The PDK used here is IHP SG13G2 with a modified .lib file: the timing, capacitance and power values were changed, while the .lef, .gds and wire RC files are unchanged. All results below are for the modified .lib, and differ from what the original PDK gives.

## src/rtl/if_stage_pkg.sv

```systemverilog
// Shared types for the instruction-fetch stage: FSM state encoding,
// next-PC select codes and the PC increment.
package if_stage_pkg;

  // Fetch FSM states
  typedef enum logic [1:0] {
    IF_FETCH = 2'd0,
    IF_WAIT  = 2'd1,
    IF_DROP  = 2'd2
  } if_state_e;

  // Next-PC selection for the PC register
  typedef enum logic [1:0] {
    PC_HOLD  = 2'd0,
    PC_INC4  = 2'd1,
    PC_REDIR = 2'd2
  } pc_sel_e;

  // Fixed instruction stride in bytes
  localparam int PC_INC = 4;

endpackage

```

## src/rtl/if_stage_pc_reg.sv

```systemverilog
// PC register with hold / +4 / redirect next-PC mux. Redirect targets are
// forced word-aligned. Also exports pc + 4 so the fetch stage can reuse it.
module if_stage_pc_reg
  import if_stage_pkg::*;
#(
  parameter int              WORD     = 64,
  parameter logic [WORD-1:0] RESET_PC = '0
) (
  input  logic            clk,
  input  logic            rst,
  input  pc_sel_e         sel,
  input  logic [WORD-1:0] target,
  output logic [WORD-1:0] pc,
  output logic [WORD-1:0] pc_plus4
);

  logic [WORD-1:0] pc_reg;
  logic [WORD-1:0] pc_next;

  // Sequential increment wraps naturally modulo 2^WORD
  assign pc_plus4 = pc_reg + WORD'(PC_INC);
  assign pc       = pc_reg;

  // Select the next PC; redirect clears the two low address bits
  always_comb begin
    pc_next = pc_reg;
    case (sel)
      PC_INC4:  pc_next = pc_plus4;
      PC_REDIR: pc_next = {target[WORD-1:2], 2'b00};
      default:  pc_next = pc_reg;
    endcase
  end

  // PC state register
  always_ff @(posedge clk or posedge rst) begin
    if (rst) begin
      pc_reg <= RESET_PC;
    end else begin
      pc_reg <= pc_next;
    end
  end

endmodule

```

## src/rtl/if_stage.sv

```systemverilog
// Instruction-fetch stage: one outstanding imem request at a time, a
// single-entry IF/ID buffer with valid/ready toward ID, and branch redirect
// that discards any fetch already in flight.
module if_stage
  import if_stage_pkg::*;
#(
  parameter int              WORD      = 64,
  parameter int              INST_SIZE = 32,
  parameter logic [WORD-1:0] RESET_PC  = '0
) (
  input  logic                 clk,
  input  logic                 rst,
  input  logic                 br_taken,
  input  logic [WORD-1:0]      br_target,
  output logic                 imem_req,
  output logic [WORD-1:0]      imem_addr,
  input  logic                 imem_rvalid,
  input  logic [INST_SIZE-1:0] imem_rdata,
  input  logic                 id_ready,
  output logic                 if_valid,
  output logic [INST_SIZE-1:0] if_inst,
  output logic [WORD-1:0]      if_pc,
  output logic [WORD-1:0]      if_pc_plus4
);

  if_state_e            state_reg;
  if_state_e            state_next;
  pc_sel_e              pc_sel;
  logic [WORD-1:0]      pc;
  logic [WORD-1:0]      pc_plus4;
  logic                 slot_free;
  logic                 capture;
  logic                 if_valid_reg;
  logic                 if_valid_next;
  logic [INST_SIZE-1:0] if_inst_reg;
  logic [WORD-1:0]      if_pc_reg;
  logic [WORD-1:0]      if_pc_plus4_reg;

  if_stage_pc_reg #(
    .WORD     (WORD),
    .RESET_PC (RESET_PC)
  ) u_pc_reg (
    .clk      (clk),
    .rst      (rst),
    .sel      (pc_sel),
    .target   (br_target),
    .pc       (pc),
    .pc_plus4 (pc_plus4)
  );

  // Next-state, request and PC-select decode; redirect beats everything else
  always_comb begin
    state_next = state_reg;
    pc_sel     = PC_HOLD;
    imem_req   = 1'b0;
    capture    = 1'b0;
    slot_free  = !if_valid_reg || id_ready;
    case (state_reg)
      IF_FETCH: begin
        if (br_taken) begin
          pc_sel = PC_REDIR;
        end else if (slot_free && !rst) begin
          // rst gating keeps the request low while reset is held
          imem_req   = 1'b1;
          state_next = IF_WAIT;
        end
      end
      IF_WAIT: begin
        if (br_taken) begin
          pc_sel     = PC_REDIR;
          state_next = imem_rvalid ? IF_FETCH : IF_DROP;
        end else if (imem_rvalid) begin
          capture    = 1'b1;
          pc_sel     = PC_INC4;
          state_next = IF_FETCH;
        end
      end
      IF_DROP: begin
        if (br_taken) begin
          pc_sel = PC_REDIR;
        end
        if (imem_rvalid) begin
          state_next = IF_FETCH;
        end
      end
      default: state_next = IF_FETCH;
    endcase
  end

  // Address bus is driven only alongside a request
  assign imem_addr = imem_req ? pc : '0;

  // Buffer valid: flush on redirect, set on capture, clear on consume
  always_comb begin
    if_valid_next = if_valid_reg;
    if (br_taken) begin
      if_valid_next = 1'b0;
    end else if (capture) begin
      if_valid_next = 1'b1;
    end else if (if_valid_reg && id_ready) begin
      if_valid_next = 1'b0;
    end
  end

  // FSM state and buffer-valid registers
  always_ff @(posedge clk or posedge rst) begin
    if (rst) begin
      state_reg    <= IF_FETCH;
      if_valid_reg <= 1'b0;
    end else begin
      state_reg    <= state_next;
      if_valid_reg <= if_valid_next;
    end
  end

  // Buffer payload only changes on capture, so it holds while ID stalls
  always_ff @(posedge clk or posedge rst) begin
    if (rst) begin
      if_inst_reg     <= '0;
      if_pc_reg       <= '0;
      if_pc_plus4_reg <= '0;
    end else if (capture) begin
      if_inst_reg     <= imem_rdata;
      if_pc_reg       <= pc;
      if_pc_plus4_reg <= pc_plus4;
    end
  end

  assign if_valid    = if_valid_reg;
  assign if_inst     = if_inst_reg;
  assign if_pc       = if_pc_reg;
  assign if_pc_plus4 = if_pc_plus4_reg;

  // A request is only issued once the slot frees, so a response never
  // lands on an occupied buffer
  assert property (@(posedge clk) disable iff (rst)
    (state_reg == IF_WAIT && imem_rvalid) |-> !if_valid_reg);

endmodule
```

## config.mk

```make
export PLATFORM = ihp-sg13g2
export DESIGN_NAME = if_stage
export DESIGN_NICKNAME = d
export VERILOG_FILES = /design/src/rtl/if_stage_pkg.sv /design/src/rtl/if_stage_pc_reg.sv /design/src/rtl/if_stage.sv
export SDC_FILE = /design/constraint.sdc
export NUM_CORES = 1
export LEC_CHECK = 0
export BUFFER_PORTS_ARGS = -buffer_cell sg13g2_buf_2
export CELL_PAD_IN_SITES_DETAIL_PLACEMENT = 1
export CELL_PAD_IN_SITES_GLOBAL_PLACEMENT = 1
export CORE_UTILIZATION = 45
export CTS_CLUSTER_SIZE = 4
export DETAILED_ROUTE_END_ITERATION = 16
export LIB_FILES = /design/modified/sg13g2_stdcell_typ_1p20V_25C.lib
export PLACE_DENSITY_LB_ADDON = 0.2
export SETUP_SLACK_MARGIN = 0.15
export SYNTH_ARGS = -nofsm -noshare
export SYNTH_HDL_FRONTEND = slang
export SYNTH_SLANG_ARGS = --single-unit
export TNS_END_PERCENT = 20
```

## constraint.sdc

```tcl
create_clock -name clk -period 9.2 [get_ports clk]
set_input_delay 1.84 -clock clk [delete_from_list [all_inputs] [get_ports clk]]
set_output_delay 1.84 -clock clk [all_outputs]
set_load 0.03 [all_outputs]
```

## ihp-sg13g2_excerpts/config.mk

```make
# Some lines of ihp-sg13g2/config.mk
# The design's config.mk overrides what is set with ?=.
export DONT_USE_CELLS += \
sg13g2_lgcp_1 \
sg13g2_sighold \
sg13g2_slgcp_1 \
sg13g2_dfrbp_2
export IO_PLACER_V ?= Metal2
export IO_PLACER_H ?= Metal3
export CORE_MARGIN ?= 17.5
export PLACE_DENSITY ?= 0.65
export MIN_ROUTING_LAYER    ?= Metal2
export MAX_ROUTING_LAYER    ?= Metal5
```

## ihp-sg13g2_excerpts/tech.lef

```lef
# Some lines of ihp-sg13g2/lef/sg13g2_tech.lef
LAYER Metal1
  TYPE ROUTING ;
  DIRECTION HORIZONTAL ;
  PITCH 0.42 ;
  WIDTH 0.16 ;
END Metal1
LAYER Metal2
  TYPE ROUTING ;
  DIRECTION VERTICAL ;
  PITCH 0.48 ;
  WIDTH 0.20 ;
END Metal2
LAYER Metal3
  TYPE ROUTING ;
  DIRECTION HORIZONTAL ;
  PITCH 0.42 ;
  WIDTH 0.20 ;
END Metal3
LAYER Metal4
  TYPE ROUTING ;
  DIRECTION VERTICAL ;
  PITCH 0.48 ;
  WIDTH 0.20 ;
END Metal4
LAYER Metal5
  TYPE ROUTING ;
  DIRECTION HORIZONTAL ;
  PITCH 0.42 ;
  WIDTH 0.20 ;
END Metal5
# Some lines of ihp-sg13g2/lef/sg13g2_stdcell.lef
SITE CoreSite
  CLASS CORE ;
  SIZE 0.48 BY 3.78 ;
END CoreSite
```

## ihp-sg13g2_excerpts/setRC.tcl

```tcl
# Some lines of ihp-sg13g2/setRC.tcl
# kohm/um and pF/um, for estimates until the routed wires are extracted.
set_layer_rc -layer Metal2 -resistance 2.53519E-03 -capacitance 1.69121E-04
set_layer_rc -layer Metal3 -resistance 1.54329E-03 -capacitance 1.82832E-04
set_layer_rc -layer Metal4 -resistance 6.31424E-04 -capacitance 1.66454E-04
set_layer_rc -layer Metal5 -resistance 6.84051E-04 -capacitance 8.57431E-05
set_wire_rc -signal -resistance 2.07259E-03 -capacitance 1.73072E-04
set_wire_rc -clock -resistance 2.48603E-03 -capacitance 1.44812E-04
```

## ihp-sg13g2_excerpts/modified/cells.lib

```liberty
/* Modified .lib (not the original IHP SG13G2 values) */
/* An excerpt, not the whole library; the values are the modified ones that the flow read. Cells:
   for some kinds of gate, the type with the most total area after synthesis of the first run. Some
   cells of the worst setup path after layout of the first run are included. Delay tables are given
   for some arcs of that path, cut to the rows and columns near its slews and loads. The other
   tables are samples, cut to their first index points. Everything else is left out. */
/* /design/modified/sg13g2_stdcell_typ_1p20V_25C.lib (modified) */
library (sg13g2_stdcell_typ_1p20V_25C) {
  delay_model : table_lookup;
  capacitive_load_unit (1,pf);
  leakage_power_unit : "1pW";
  time_unit : "1ns";
  voltage_unit : "1V";
  input_threshold_pct_fall : 50;
  input_threshold_pct_rise : 50;
  nom_voltage : 1.2;
  output_threshold_pct_fall : 50;
  output_threshold_pct_rise : 50;
  slew_lower_threshold_pct_fall : 20;
  slew_lower_threshold_pct_rise : 20;
  slew_upper_threshold_pct_fall : 80;
  slew_upper_threshold_pct_rise : 80;
  power_lut_template (POWER_7x7ds1) {
    variable_1 : input_transition_time;
    variable_2 : total_output_net_capacitance;
  }
  lu_table_template (TIMING_DELAY_7x7ds1) {
    variable_1 : input_net_transition;
    variable_2 : total_output_net_capacitance;
  }
  power_lut_template (passive_POWER_7x1ds1) {
    variable_1 : input_transition_time;
  }
  cell (sg13g2_a22oi_1) {
    area : 10.8486;
    cell_leakage_power : 261.066;
    pin (Y) {
      direction : "output";
      function : "!((A1*A2)+(B1*B2))";
      timing () {
        related_pin : "A1";
        timing_sense : negative_unate;
        timing_type : combinational;
        cell_rise (TIMING_DELAY_7x7ds1) {
          index_1 ("0.0186, 0.0966");
          index_2 ("0.001, 0.0234");
          values ( \
            "0.0356897, 0.122463", \
            "0.0541385, 0.144445" \
          );
        }
      }
    }
    pin (A1) {
      direction : "input";
      capacitance : 0.00428298;
      rise_capacitance : 0.00425119;
      fall_capacitance : 0.00431478;
    }
    pin (A2) {
      direction : "input";
      capacitance : 0.00427205;
      rise_capacitance : 0.00434294;
      fall_capacitance : 0.00420118;
    }
    pin (B1) {
      direction : "input";
      capacitance : 0.00419226;
      rise_capacitance : 0.00438157;
      fall_capacitance : 0.00400297;
    }
    pin (B2) {
      direction : "input";
      capacitance : 0.00416124;
      rise_capacitance : 0.00424873;
      fall_capacitance : 0.00407376;
    }
  }
  cell (sg13g2_and2_1) {
    area : 9.072;
    cell_leakage_power : 134.858;
    pin (X) {
      direction : "output";
      function : "(A*B)";
      timing () {
        related_pin : "A";
        timing_sense : positive_unate;
        timing_type : combinational;
        cell_rise (TIMING_DELAY_7x7ds1) {
          index_1 ("0.0186, 0.0966");
          index_2 ("0.001, 0.0234, 0.039");
          values ( \
            "0.0397785, 0.0810492, 0.107271", \
            "0.0590923, 0.100947, 0.127123" \
          );
        }
      }
    }
    pin (A) {
      direction : "input";
      capacitance : 0.00269511;
      rise_capacitance : 0.00269703;
      fall_capacitance : 0.00269318;
    }
    pin (B) {
      direction : "input";
      capacitance : 0.00268829;
      rise_capacitance : 0.00274487;
      fall_capacitance : 0.0026317;
    }
  }
  cell (sg13g2_buf_1) {
    area : 7.2576;
    cell_leakage_power : 178.714;
    pin (X) {
      direction : "output";
      function : "A";
      timing () {
        related_pin : "A";
        timing_sense : positive_unate;
        timing_type : combinational;
        cell_rise (TIMING_DELAY_7x7ds1) {
          index_1 ("0.174, 0.3294, 0.6408");
          index_2 ("0.039, 0.0648, 0.108");
          values ( \
            "0.130749, 0.17463, 0.247936", \
            "0.150173, 0.193856, 0.267076", \
            "0.178191, 0.221819, 0.294766" \
          );
        }
        cell_fall (TIMING_DELAY_7x7ds1) {
          index_1 ("0.0186, 0.0966, 0.174, 0.3294");
          index_2 ("0.0234, 0.039");
          values ( \
            "0.0658135, 0.0870921", \
            "0.086703, 0.108022", \
            "0.099713, 0.121098", \
            "0.118699, 0.140027" \
          );
        }
      }
    }
    pin (A) {
      direction : "input";
      capacitance : 0.00258026;
      rise_capacitance : 0.00261371;
      fall_capacitance : 0.00254682;
    }
  }
  cell (sg13g2_buf_2) {
    area : 9.072;
    pin (X) {
      direction : "output";
      function : "A";
      timing () {
        related_pin : "A";
        timing_sense : positive_unate;
        timing_type : combinational;
        cell_rise (TIMING_DELAY_7x7ds1) {
          index_1 ("0.0186, 0.0966");
          index_2 ("0.001, 0.0468");
          values ( \
            "0.0342017, 0.0769832", \
            "0.0570401, 0.100481" \
          );
        }
        cell_fall (TIMING_DELAY_7x7ds1) {
          index_1 ("0.0186, 0.0966");
          index_2 ("0.001, 0.0468");
          values ( \
            "0.0372391, 0.0747665", \
            "0.0593705, 0.0976909" \
          );
        }
      }
    }
    pin (A) {
      direction : "input";
      capacitance : 0.00298596;
      rise_capacitance : 0.00303582;
      fall_capacitance : 0.00293609;
    }
  }
  cell (sg13g2_dfrbpq_1) {
    area : 48.9888;
    cell_leakage_power : 816.826;
    pin (Q) {
      direction : "output";
      function : "IQ";
      timing () {
        related_pin : "CLK";
        timing_sense : non_unate;
        timing_type : rising_edge;
        cell_rise (TIMING_DELAY_7x7ds1) {
          index_1 ("0.0186, 0.0966");
          index_2 ("0.001, 0.0234");
          values ( \
            "0.123486, 0.175029", \
            "0.153168, 0.205165" \
          );
        }
      }
    }
    pin (CLK) {
      direction : "input";
      capacitance : 0.00279738;
      rise_capacitance : 0.00299904;
      fall_capacitance : 0.0025621;
      internal_power () {
        rise_power (passive_POWER_7x1ds1) {
          index_1 ("0.0186, 0.0966, 0.174");
          values ( \
            "0.0104945, 0.0101275, 0.0101526" \
          );
        }
      }
    }
    pin (D) {
      direction : "input";
      capacitance : 0.00143382;
      rise_capacitance : 0.00142363;
      fall_capacitance : 0.00144402;
    }
    pin (RESET_B) {
      direction : "input";
      capacitance : 0.00513753;
      rise_capacitance : 0.00514756;
      fall_capacitance : 0.00512916;
    }
    ff (IQ,IQN) {
      clear : "RESET_B'";
      clocked_on : "CLK";
      next_state : "D";
    }
  }
  cell (sg13g2_inv_1) {
    area : 5.4432;
    cell_leakage_power : 112.776;
    pin (Y) {
      direction : "output";
      function : "!(A)";
      timing () {
        related_pin : "A";
        timing_sense : negative_unate;
        timing_type : combinational;
        cell_fall (TIMING_DELAY_7x7ds1) {
          index_1 ("0.0966, 0.174");
          index_2 ("0.0234, 0.039");
          values ( \
            "0.0954585, 0.12594", \
            "0.123035, 0.158899" \
          );
        }
      }
    }
    pin (A) {
      direction : "input";
      capacitance : 0.00361299;
      rise_capacitance : 0.00367819;
      fall_capacitance : 0.00354779;
    }
  }
  cell (sg13g2_mux2_1) {
    area : 18.144;
    cell_leakage_power : 229.095;
    pin (X) {
      direction : "output";
      function : "(!S*A0)+(S*A1)";
      timing () {
        related_pin : "A0";
        timing_sense : positive_unate;
        timing_type : combinational;
        cell_rise (TIMING_DELAY_7x7ds1) {
          index_1 ("0.0186, 0.0966");
          index_2 ("0.001, 0.0234");
          values ( \
            "0.0699862, 0.132546", \
            "0.101446, 0.1643" \
          );
        }
      }
      internal_power () {
        related_pin : "S";
        rise_power (POWER_7x7ds1) {
          index_1 ("0.0186, 0.0966");
          index_2 ("0.001, 0.0234");
          values ( \
            "0.00816909, 0.00851163", \
            "0.00808689, 0.00841206" \
          );
        }
      }
    }
    pin (A0) {
      direction : "input";
      capacitance : 0.0030308;
      rise_capacitance : 0.00307708;
      fall_capacitance : 0.00298451;
    }
    pin (A1) {
      direction : "input";
      capacitance : 0.00314422;
      rise_capacitance : 0.00319032;
      fall_capacitance : 0.00309813;
    }
    pin (S) {
      direction : "input";
      capacitance : 0.00550484;
      rise_capacitance : 0.00555528;
      fall_capacitance : 0.00545439;
    }
  }
  cell (sg13g2_nand2_1) {
    area : 7.2576;
    cell_leakage_power : 110.494;
    pin (Y) {
      direction : "output";
      function : "!(A*B)";
      timing () {
        related_pin : "A";
        timing_sense : negative_unate;
        timing_type : combinational;
        cell_fall (TIMING_DELAY_7x7ds1) {
          index_1 ("0.0186, 0.0966, 0.174");
          index_2 ("0.001, 0.0234");
          values ( \
            "0.0202, 0.0831751", \
            "0.0354639, 0.110951", \
            "0.0440677, 0.134803" \
          );
        }
      }
    }
    pin (A) {
      direction : "input";
      capacitance : 0.00412688;
      rise_capacitance : 0.00418653;
      fall_capacitance : 0.00406723;
    }
    pin (B) {
      direction : "input";
      capacitance : 0.00425871;
      rise_capacitance : 0.00442732;
      fall_capacitance : 0.00409009;
    }
  }
  cell (sg13g2_nor2_1) {
    area : 7.2576;
    cell_leakage_power : 102.825;
    pin (Y) {
      direction : "output";
      function : "!(A+B)";
      timing () {
        related_pin : "B";
        timing_sense : negative_unate;
        timing_type : combinational;
        cell_rise (TIMING_DELAY_7x7ds1) {
          index_1 ("0.0186, 0.0966, 0.174");
          index_2 ("0.001, 0.0234");
          values ( \
            "0.0294183, 0.139344", \
            "0.0484042, 0.168646", \
            "0.0586596, 0.196253" \
          );
        }
      }
    }
    pin (A) {
      direction : "input";
      capacitance : 0.00282783;
      rise_capacitance : 0.00280133;
      fall_capacitance : 0.00285434;
    }
    pin (B) {
      direction : "input";
      capacitance : 0.00271473;
      rise_capacitance : 0.00278328;
      fall_capacitance : 0.00264617;
    }
  }
  cell (sg13g2_o21ai_1) {
    area : 9.072;
    cell_leakage_power : 238.083;
    pin (Y) {
      direction : "output";
      function : "!((A1+A2)*B1)";
      timing () {
        related_pin : "A1";
        timing_sense : negative_unate;
        timing_type : combinational;
        cell_rise (TIMING_DELAY_7x7ds1) {
          index_1 ("0.0186, 0.0966, 0.174");
          index_2 ("0.001, 0.0234, 0.039");
          values ( \
            "0.0621626, 0.207973, 0.307815", \
            "0.0886739, 0.23811, 0.338215", \
            "0.105912, 0.263901, 0.364373" \
          );
        }
      }
      internal_power () {
        related_pin : "B1";
        rise_power (POWER_7x7ds1) {
          index_1 ("0.0186, 0.0966, 0.174");
          index_2 ("0.001, 0.0234");
          values ( \
            "0.00160531, 0.00209212", \
            "0.00145993, 0.00186839", \
            "0.00160048, 0.00173127" \
          );
        }
      }
    }
    pin (A1) {
      direction : "input";
      capacitance : 0.00485503;
      rise_capacitance : 0.00498842;
      fall_capacitance : 0.00472164;
    }
    pin (A2) {
      direction : "input";
      capacitance : 0.00481046;
      rise_capacitance : 0.00507966;
      fall_capacitance : 0.00454127;
    }
    pin (B1) {
      direction : "input";
      capacitance : 0.00462187;
      rise_capacitance : 0.00475145;
      fall_capacitance : 0.00449228;
    }
  }
  cell (sg13g2_or2_1) {
    area : 9.072;
    cell_leakage_power : 99.9586;
    pin (X) {
      direction : "output";
      function : "(A+B)";
      timing () {
        related_pin : "A";
        timing_sense : positive_unate;
        timing_type : combinational;
        cell_rise (TIMING_DELAY_7x7ds1) {
          index_1 ("0.0186, 0.0966");
          index_2 ("0.001, 0.0234, 0.039");
          values ( \
            "0.0417114, 0.0905323, 0.122673", \
            "0.0692125, 0.118421, 0.1506" \
          );
        }
      }
    }
    pin (A) {
      direction : "input";
      capacitance : 0.00237;
      rise_capacitance : 0.00236093;
      fall_capacitance : 0.00237906;
    }
    pin (B) {
      direction : "input";
      capacitance : 0.00220524;
      rise_capacitance : 0.002255;
      fall_capacitance : 0.00215546;
    }
  }
  cell (sg13g2_tielo) {
    area : 7.2576;
    cell_leakage_power : 50.3278;
    pin (L_LO) {
      direction : "output";
      function : "0";
    }
  }
  cell (sg13g2_xnor2_1) {
    area : 14.5152;
    cell_leakage_power : 212.296;
    pin (Y) {
      direction : "output";
      function : "!(A^B)";
      timing () {
        related_pin : "A";
        timing_sense : non_unate;
        timing_type : combinational;
        cell_rise (TIMING_DELAY_7x7ds1) {
          index_1 ("0.0186, 0.0966, 0.174");
          index_2 ("0.001, 0.0234");
          values ( \
            "0.0533082, 0.182687", \
            "0.080299, 0.214211", \
            "0.0970663, 0.24144" \
          );
        }
      }
    }
    pin (A) {
      direction : "input";
      capacitance : 0.00607153;
      rise_capacitance : 0.00610738;
      fall_capacitance : 0.00603569;
    }
    pin (B) {
      direction : "input";
      capacitance : 0.00549537;
      rise_capacitance : 0.00551838;
      fall_capacitance : 0.00547237;
    }
  }
}
```

# results with the modified .lib
# Cells and area after synthesis of the first run, for the excerpt's cell types
# synth_cells_by_type
lib_cell,count,total_area_um2
dfrbpq_1,221,10826.5
mux2_1,78,1415.2
o21ai_1,137,1242.9
nand2_1,131,950.7
buf_1,86,624.2
and2_1,57,517.1
xnor2_1,35,508.0
a22oi_1,41,444.8
nor2_1,41,297.6
buf_2,17,154.2
inv_1,25,136.1
or2_1,2,18.1
tielo,1,7.3
other types (19),158,1939.6
total,1030,19082.3

# Worst setup path after layout of the first run, arc by arc
# Loads are pin plus wire capacitance. Wire resistance can move a delay away from a plain table lookup.
# layout_path_start
path_type,input -> output
input_arrival_ns,1.8400
# layout_path_arcs
lib_cell,arc,edge_in_out,input_wire_delay_ns,input_transition_ns,output_load_pF,arc_delay_ns
buf_2,A -> X,fall -> fall,0.0000,0.0001,0.0265,0.0525
nor2_1,B -> Y,fall -> rise,0.0005,0.0318,0.0222,0.1384
nand2_1,A -> Y,rise -> fall,0.0002,0.1631,0.0033,0.0518
nor3_1,C -> Y,fall -> rise,0.0000,0.0373,0.0540,0.4397
buf_1,A -> X,rise -> rise,0.0007,0.5702,0.0560,0.1997
inv_1,A -> Y,rise -> fall,0.0016,0.1428,0.0311,0.1283
buf_1,A -> X,fall -> fall,0.0002,0.0975,0.0270,0.0913
buf_1,A -> X,fall -> fall,0.0008,0.0549,0.0351,0.0912
buf_1,A -> X,fall -> fall,0.0007,0.0697,0.0375,0.0980
nor2_1,B -> Y,fall -> rise,0.0002,0.0742,0.0078,0.0786
buf_2,A -> X,rise -> rise,0.0001,0.0728,0.0351,0.0818
# layout_path_end
arrival_time_ns,3.2969
required_time_ns,7.3600
slack_ns,4.0631

# results with the modified .lib
==> impl_summary.log, run 1 <==
INFO  metric run_status = complete, no violations
INFO  metric final_layout_size_suffix_gt1_share = 27.91%
INFO  metric n_tap_cell = 0
INFO  metric cts.hold.buffers_added = 0
INFO  metric worst_ir_drop_vdd = 1.473 mV
INFO  metric clkSinkCount = 221
INFO  metric grt_pass1_vias = 9508
INFO  metric crit_top_cell = buf_1
INFO  metric ys_types = 32
INFO  metric critical-path-top-delay-family = buffers and inverters
INFO  metric drtPass1Iterations = 4
INFO  metric diodes = 0
INFO  metric dieHeight = 240.9 um
INFO  metric post_synth_xor_area_fraction = 5.020%
INFO  metric detail_route.vias_per_cell = 6.204
INFO  metric peak_per_stage_delay_on_the_critical_path = 0.44 ns
INFO  metric total_switching_power = 976.7 uW
INFO  metric main_combinational_cell_family_by_area_after_synthesis = simple AND/OR/NAND/NOR gates
INFO  metric initial_core_util = 45.51%
INFO  metric synthSimpleGateAreaFrac = 14.83%
INFO  metric die_area = 0.05805 mm^2
INFO  metric mappedNetlistArea = 0.01908 mm^2
INFO  metric placed_area = 0.02191 mm^2
INFO  metric routabilityCongestion = 0.5423
INFO  metric clock-skew-final = 0.008674 ns
INFO  metric cts_setup_buffers = 0
INFO  metric htreeDepth = 3
INFO  metric antenna_found_initial = 0
INFO  metric combPwrFrac = 19.1%
INFO  metric detailroute.via_count = 8847
INFO  metric cp_startpoint_kind = input port
INFO  metric drc_errors = 0
INFO  metric path_buf_inv = 7
INFO  metric grt_start_max_net_pins = 9
INFO  metric post_synth_inst_count = 1030
INFO  metric placementRows = 54
INFO  metric worst_hold_slack = 0.2228 ns
INFO  metric worst_path_clk_slew = 0.01 ns
INFO  metric postSynth.topFlopCell = dfrbpq_1
INFO  metric die_width = 240.9 um
INFO  metric routedWlPerCell = 34.83 um
INFO  metric ctsRootBufferMaster = buf_8
INFO  metric setup_viol = 0
INFO  metric power_frac_clock = 35.0%
INFO  metric wire_length_of_the_first_global_routing_pass = 74.31 mm
INFO  metric synth-compound-area-share = 10.32%
INFO  metric holdPathEnd = if_pc_plus4[21]$_DFFE_PP0P_
INFO  metric number_of_max_fanout_violations_in_the_final_report = 0
INFO  metric initialDrtViolationCount = 424
INFO  metric path_cells = buf_2 -> nor2_1 -> nand2_1 -> nor3_1 -> buf_1 -> inv_1 -> buf_1 -> buf_1 -> buf_1 -> nor2_1 -> buf_2
INFO  metric register_bit_total_from_synthesis = 221
INFO  metric cell_types_occupying_the_most_area_after_synthesis = dfrbpq_1 (57%), mux2_1 (7.4%), o21ai_1 (6.5%), nand2_1 (5.0%), buf_1 (3.3%)
INFO  metric layout_commonest_cell = buf_2
INFO  metric synth.yosys.seq_area_share = 56.74%
INFO  metric grt-ovfl-total = 0
INFO  metric ff2ff_path_depth = 6
INFO  metric crit_path_max_fanout = 8
INFO  metric finalWirelength = 49.67 mm
INFO  metric maxClockFrequency = 0.1947 GHz
INFO  metric synth.avg_cell_area = 18.53 um^2
INFO  metric max_slew.worst_pin.slew = 0.5702 ns
INFO  metric sequentialPowerShare = 45.9%
INFO  metric ys.warnings.count = 1
INFO  metric clk_path_buf_depth = 3
INFO  metric rr_endpoint = if_pc_plus4[55]$_DFFE_PP0P_
INFO  metric static-leakage-power = 1.240 uW
INFO  metric post-synth-top-area-fraction = 56.74%
INFO  metric power-per-cell-area = 149.5 mW/mm^2
INFO  metric post-route-cell-area = 0.02468 mm^2
INFO  metric worst-endpoint-required = 7.36 ns
INFO  metric timing.critical_path.arrival = 3.30 ns
INFO  metric shortest_clock_period_the_worst_path_allows_after_layout = 5.137 ns
INFO  metric tns = 0 ns
INFO  metric slew_headroom = 77.26%
INFO  metric p_int = 2711 uW
INFO  metric placeableCoreArea = 0.04193 mm^2
INFO  metric reg2reg_setup_slack = 7.67 ns
INFO  metric groute.usage.overall = 11.13%
INFO  metric finalCritPeriodShare = 55.84%
INFO  metric maxSlewViolCount = 0
INFO  metric place.detailed.hpwl = 37.76 mm
INFO  metric synth_mux_area_share = 7.416%
INFO  metric portBuffers = 318
INFO  metric layout.nets = 1527
INFO  metric worstHoldPathType = flop to flop
INFO  metric worst_hold_startpoint = if_pc_plus4[21]$_DFFE_PP0P_
INFO  metric commonest_cells_after_routing_fill_and_taps_aside = buf_2 (319), dfrbpq_1 (221), o21ai_1 (137)
INFO  metric depth_of_the_worst_hold_timing_path = 2
INFO  metric cts_buffers = 65
INFO  metric power.share.switching = 26.47%
INFO  metric fillerInstances = 2608
INFO  metric synth_largest_area_cell = dfrbpq_1
INFO  metric timing.critical_path.to_type = primary output
INFO  metric timing.rr.start = u_pc_reg.pc[21]$_DFFE_PP0P_
INFO  metric report.final.hold_viol_count = 0
INFO  metric maxCapViolCount = 0
INFO  metric worst_skew_pair.late_latency = 0.19 ns
INFO  metric number_of_cells_upsized_or_downsized_after_cts = 0
INFO  metric postRouteAntennaNets = 0
INFO  metric unrepaired_setup_endpoints_after_global_routing = no
INFO  metric cts_tree = built
INFO  metric area_growth = 29.34%
INFO  metric ios = 327
INFO  metric worst-setup-path-type = input port to primary output
INFO  metric critical-path-slowest-cell = nor3_1
logic make-up after synthesis:
group | count (synthesis)
AND/OR/NAND/NOR | 323
flip-flops | 221
AO/OA/AOI/OAI | 205
buffers and inverters | 136
multiplexers | 78
XOR/XNOR | 66
other | 1
final cells by class:
class / count / area (um^2) / area share, %
sequential: 221 / 10830 / 43.86
clock inverter: 1 / 7.258 / 0.02940
multi-input combinational: 672 / 7174 / 29.06
timing repair buffer: 435 / 3734 / 15.13
clock buffer: 66 / 2762 / 11.19
tie: 6 / 43.55 / 0.1764
inverter: 25 / 136.1 / 0.5513
cells in the mapped netlist (13+ instances only):
library cell  count
dfrbpq_1        221
o21ai_1         137
nand2_1         131
buf_1            86
mux2_1           78
and2_1           57
a22oi_1          41
nor2_1           41
xnor2_1          35
xor2_1           31
inv_1            25
nand3_1          25
a21oi_1          19
buf_2            17
nand4_1          16
nor3_1           13
power by group through the flow:
stage	combinational, uW	sequential, uW	clock, uW
final	704	1690	1290
after global routing	755	1720	1350
after CTS	714	1700	1300
after detailed placement	705	1690	0
after global placement	697	1690	0
after floorplan	236	1880	0
worst register-to-register path, stage by stage, from the launching register on:
cell and delay [ns]:
dfrbpq_1 0.23, nand4_1 0.17, nor4_2 0.24, nand4_1 0.39
nor4_2 0.19, xnor2_1 0.15, o21ai_1 0.07
worst max path at each step:
stage	startpoint	end	slack, ns	depth (start not counted)
2_1_floorplan	rst	if_inst[0]$_DFFE_PP0P_	4.24	1
3_3_place_gp	br_taken	imem_addr[20]	4.07	11
3_5_place_dp	br_taken	imem_addr[30]	4.06	11
4_1_cts	br_taken	imem_addr[30]	4.06	11
5_1_grt	br_taken	imem_addr[30]	3.88	11
6_report	br_taken	imem_addr[30]	4.06	11
layer usage:
metal | GRT usage (%) | part of all wire [%] | vias to the layer above | routed length, um
Metal4 | 0.1885 | 1.9 | 0 | 943
Metal2 | 27.57 | 52 | 4281 | 26030
Metal1 | - | - | 4474 | -
Metal3 | 17.77 | 46 | 92 | 22690
Metal5 | 0 | 0 | - | 0
per-stage QoR:
| step | cells | power (uW) | util [%] | worst slack (ns) |
|---|---|---|---|---|
| after floorplan | 1035 | 2115 | - | 4.236 |
| after global placement | 1359 | 2383 | 52.26 | 4.068 |
| after detailed placement | 1359 | 2399 | 52.26 | 4.062 |
| after CTS | 1426 | 3708 | 58.86 | 4.064 |
| after global routing | 1426 | 3817 | 58.86 | 3.877 |
| final | 1426 | 3689 | 58.86 | 4.063 |
(Power assumes the default switching activity.)
==> run 2: changes to the inputs <==
Settings changed: ABC_AREA set to 1, CORE_UTILIZATION 45 to 37.
Clock period 9.2 ns to 4.35 ns, I/O delays scaled along.
# results with the modified .lib
==> run 2 against run 1 <==
Against the previous run: power grew 110%; sequential power up 110%; synthesized cell count increased by 8.5%; cell area shrank 2.0%; final cell count rose by 9.0%; die area grew 13%; global-route usage is 1.7 points lower.
==> impl_summary.log, run 2 <==
INFO  metric worst-endpoint-required = 3.48 ns (-3.88 ns)
INFO  metric worst-setup-path-type = input port to primary output
INFO  metric grt_start_max_net_pins = 9 (unchanged)
INFO  metric number_of_max_fanout_violations_in_the_final_report = 0 (unchanged)
INFO  metric clk_path_buf_depth = 3 (unchanged)
INFO  metric maxClockFrequency = 0.3755 GHz
INFO  metric postLayoutSetupSlackWorst = 1.687 ns (-2.376 ns)
INFO  metric cts_setup_buffers = 0 (unchanged)
INFO  metric groute.usage.overall = 9.389% (-1.7 points)
INFO  metric yosys-top-cells-count = dfrbpq_1 (221), nand2_1 (198), nor2_1 (147)
INFO  metric report.final.hold_viol_count = 0 (unchanged)
INFO  metric ys_types = 27 (-16%)
INFO  metric ios = 327 (unchanged)
INFO  metric cell_types_occupying_the_most_area_after_synthesis = dfrbpq_1 (60%), nand2_1 (7.9%), nor2_1 (5.9%), nand3_1 (5.1%), inv_1 (4.1%)
INFO  metric register_bit_total_from_synthesis = 221 (unchanged)
INFO  metric synth.yosys.seq_area_share = 59.58% (+2.8 points)
INFO  metric finalPower = 7738 uW (+110%)
INFO  metric ys.warnings.count = 1 (unchanged)
INFO  metric clkSinkCount = 221 (unchanged)
INFO  metric postSynth.topFlopCell = dfrbpq_1
INFO  metric drtPass1Iterations = 4 (unchanged)
INFO  metric area_growth = 33.11%
INFO  metric worst_skew_pair.late_latency = 0.19 ns (about the same)
INFO  metric timing.critical_path.arrival = 1.79 ns (-1.51 ns)
INFO  metric final_layout_size_suffix_gt1_share = 25.55% (-2.4 points)
INFO  metric placeableCoreArea = 0.04851 mm^2 (+16%)
INFO  metric layout.nets = 1655 (+8.4%)
INFO  metric synth_largest_area_cell = dfrbpq_1
INFO  metric placementRows = 58 (+7.4%)
INFO  metric slew_headroom = 82.14% (+4.9 points)
INFO  metric maxSlewViolCount = 0 (unchanged)
INFO  metric post-synth-top-area-fraction = 59.58% (+2.8 points)
INFO  metric post_synth_inst_count = 1118 (+8.5%)
INFO  metric mappedNetlistArea = 0.01817 mm^2 (-4.8%)
INFO  metric grt_pass1_vias = 9895 (+4.1%)
INFO  metric setup_viol = 0 (unchanged)
INFO  metric htreeDepth = 3 (unchanged)
INFO  metric routedWlPerCell = 30.83 um (-11%)
INFO  metric cts_tree = built
INFO  metric wire_length_of_the_first_global_routing_pass = 72.05 mm (-3.0%)
INFO  metric run_status = complete, no violations
INFO  metric clock-skew-final = 0.007232 ns (-0.001443 ns)
INFO  metric cp_startpoint_kind = input port
INFO  metric worst_ir_drop_vdd = 15.29 mV (+940%)
INFO  metric cts_buffers = 65 (unchanged)
INFO  metric ctsRootBufferMaster = buf_8
INFO  metric place.detailed.hpwl = 38.08 mm (+0.84%)
INFO  metric static-leakage-power = 1.591 uW (+28%)
INFO  metric dp_worst_slack = 1.632 ns (-2.430 ns)
INFO  metric timing.critical_path.to_type = primary output
INFO  metric grt-ovfl-total = 0 (unchanged)
INFO  metric number_of_cells_upsized_or_downsized_after_cts = 0 (unchanged)
INFO  metric dieHeight = 256.6 um (+6.5%)
INFO  metric detail_route.vias_per_cell = 5.789 (-6.7%)
INFO  metric layout_commonest_cell = buf_2
INFO  metric crit_path_max_fanout = 8 (unchanged)
INFO  metric power-per-cell-area = 319.9 mW/mm^2 (+110%)
INFO  metric initialDrtViolationCount = 330 (-22%)
INFO  metric shortest_clock_period_the_worst_path_allows_after_layout = 2.663 ns
INFO  metric post-route-cell-area = 0.02419 mm^2 (-2.0%)
INFO  metric commonest_cells_after_routing_fill_and_taps_aside = buf_2 (319), dfrbpq_1 (221), nand2_1 (198)
INFO  metric worst_path_clk_slew = 0.01 ns (about the same)
INFO  metric detailroute.via_count = 8996 (+1.7%)
INFO  metric portBuffers = 318 (unchanged)
INFO  metric tns = 0 ns (unchanged)
INFO  metric synth.avg_cell_area = 16.25 um^2 (-12%)
INFO  metric drc_errors = 0 (unchanged)
INFO  metric n_tap_cell = 0 (unchanged)
INFO  metric finalCritPeriodShare = 61.22%
INFO  metric die_width = 256.6 um (+6.5%)
INFO  metric layout_cells_excl_fill = 1554 (+9.0%)
INFO  metric unrepaired_setup_endpoints_after_global_routing = no
INFO  metric cell_total_after_placement = 1487 (+9.4%)
INFO  metric fillerInstances = 3276 (+26%)
INFO  metric antenna_found_initial = 0 (unchanged)
INFO  metric placed_area = 0.02142 mm^2 (-2.3%)
INFO  metric diodes = 0 (unchanged)
INFO  metric finalWirelength = 47.91 mm (-3.5%)
INFO  metric synthMostInstantiatedCell = dfrbpq_1
INFO  metric max_slew.worst_pin.slew = 0.4479 ns (-0.1222 ns)
INFO  metric routabilityCongestion = 0.5330 (-1.7%)
INFO  metric postRouteAntennaNets = 0 (unchanged)
INFO  metric initial_core_util = 37.46% (-8.0 points)
INFO  metric worstHoldPathType = flop to flop
INFO  metric maxCapViolCount = 0 (unchanged)
INFO  metric die_area = 0.06585 mm^2 (+13%)
INFO  metric cts.hold.buffers_added = 0 (unchanged)
## run 2: cell count changes in the layout (fill, tap and decap cells not counted), moves of 7 or more
cell,change
and2_1,-55
nand3_1,+78
buf_1,-11
nand2_1,+67
xor2_1,-31
xnor2_1,-34
inv_1,+112
a21oi_1,+58
o21ai_1,-71
a22oi_1,-25
nand4_1,-9
mux2_1,-46
and4_1,-7
nor2_1,+106
## run 2: worst max-delay path, cell delays in order
cell and delay (ns):
buf_2 0.04, inv_2 0.10, nand3_1 0.07, nor2b_1 0.08, inv_1 0.13, buf_1 0.13, buf_1 0.12, buf_1 0.10
nor2_1 0.07, buf_2 0.08
## run 2: stage by stage
stage / hold slack (ns) / util, %
CTS: 0.2215 / 49.86
detailed placement: 0.2172 / 44.15
global route: 0.2330 / 49.86
finish: 0.2189 / 49.86
global placement: 0.2157 / 44.15
floorplan: 0.2169 / -
## run 2: worst paths after layout
check | slack, ns | cells after the start | start | endpoint
min reg2reg | 0.22 | 2 | if_pc_plus4[57]$_DFFE_PP0P_ | if_pc_plus4[57]$_DFFE_PP0P_
max in group asynchronous | 2.35 | 10 | rst | if_inst[29]$_DFFE_PP0P_
min in group asynchronous | 0.92 | 2 | rst | if_pc[44]$_DFFE_PP0P_
max | 1.69 | 10 | rst | imem_addr[53]
max reg2reg | 1.90 | 14 | u_pc_reg.pc[3]$_DFFE_PP0P_ | if_pc_plus4[60]$_DFFE_PP0P_
min | 0.22 | 2 | if_pc_plus4[57]$_DFFE_PP0P_ | if_pc_plus4[57]$_DFFE_PP0P_
## run 2: cell families (layout without fill, tap and decap cells)
group,count (synthesis),in the layout,share of synthesized area (%)
AO/OA/AOI/OAI,163,163,8.374
buffers and inverters,199,630,6.640
multiplexers,32,32,3.195
XOR/XNOR,1,1,0.07987
AND/OR/NAND/NOR,501,501,22.10
flip-flops,221,221,59.58
other,1,6,0.03994
## run 2: final cells by class
| cell class | count | area [um^2] | share of cell area [%] |
|---|---|---|---|
| inverters | 139 | 763.9 | 3.158 |
| clock inverters | 1 | 7.258 | 0.03000 |
| clock buffers | 66 | 2762 | 11.42 |
| flip-flops and latches | 221 | 10830 | 44.76 |
| tie cells | 6 | 43.55 | 0.1800 |
| repair buffers | 424 | 3654 | 15.11 |
| multi-input cells | 697 | 6133 | 25.35 |
## run 2: routing by layer
| metal | vias to the layer above | wire length, um | GRT usage, % |
|---|---|---|---|
| Metal4 | 0 | 766 | 0.1249 |
| Metal2 | 4236 | 24720 | 22.13 |
| Metal1 | 4676 | - | - |
| Metal5 | - | 0 | 0 |
| Metal3 | 84 | 22430 | 15.87 |
## run 2: report_power, final
part | internal [uW] | switching (uW)
logic | 485 | 998
clock network | 1900 | 833
registers | 3300 | 220
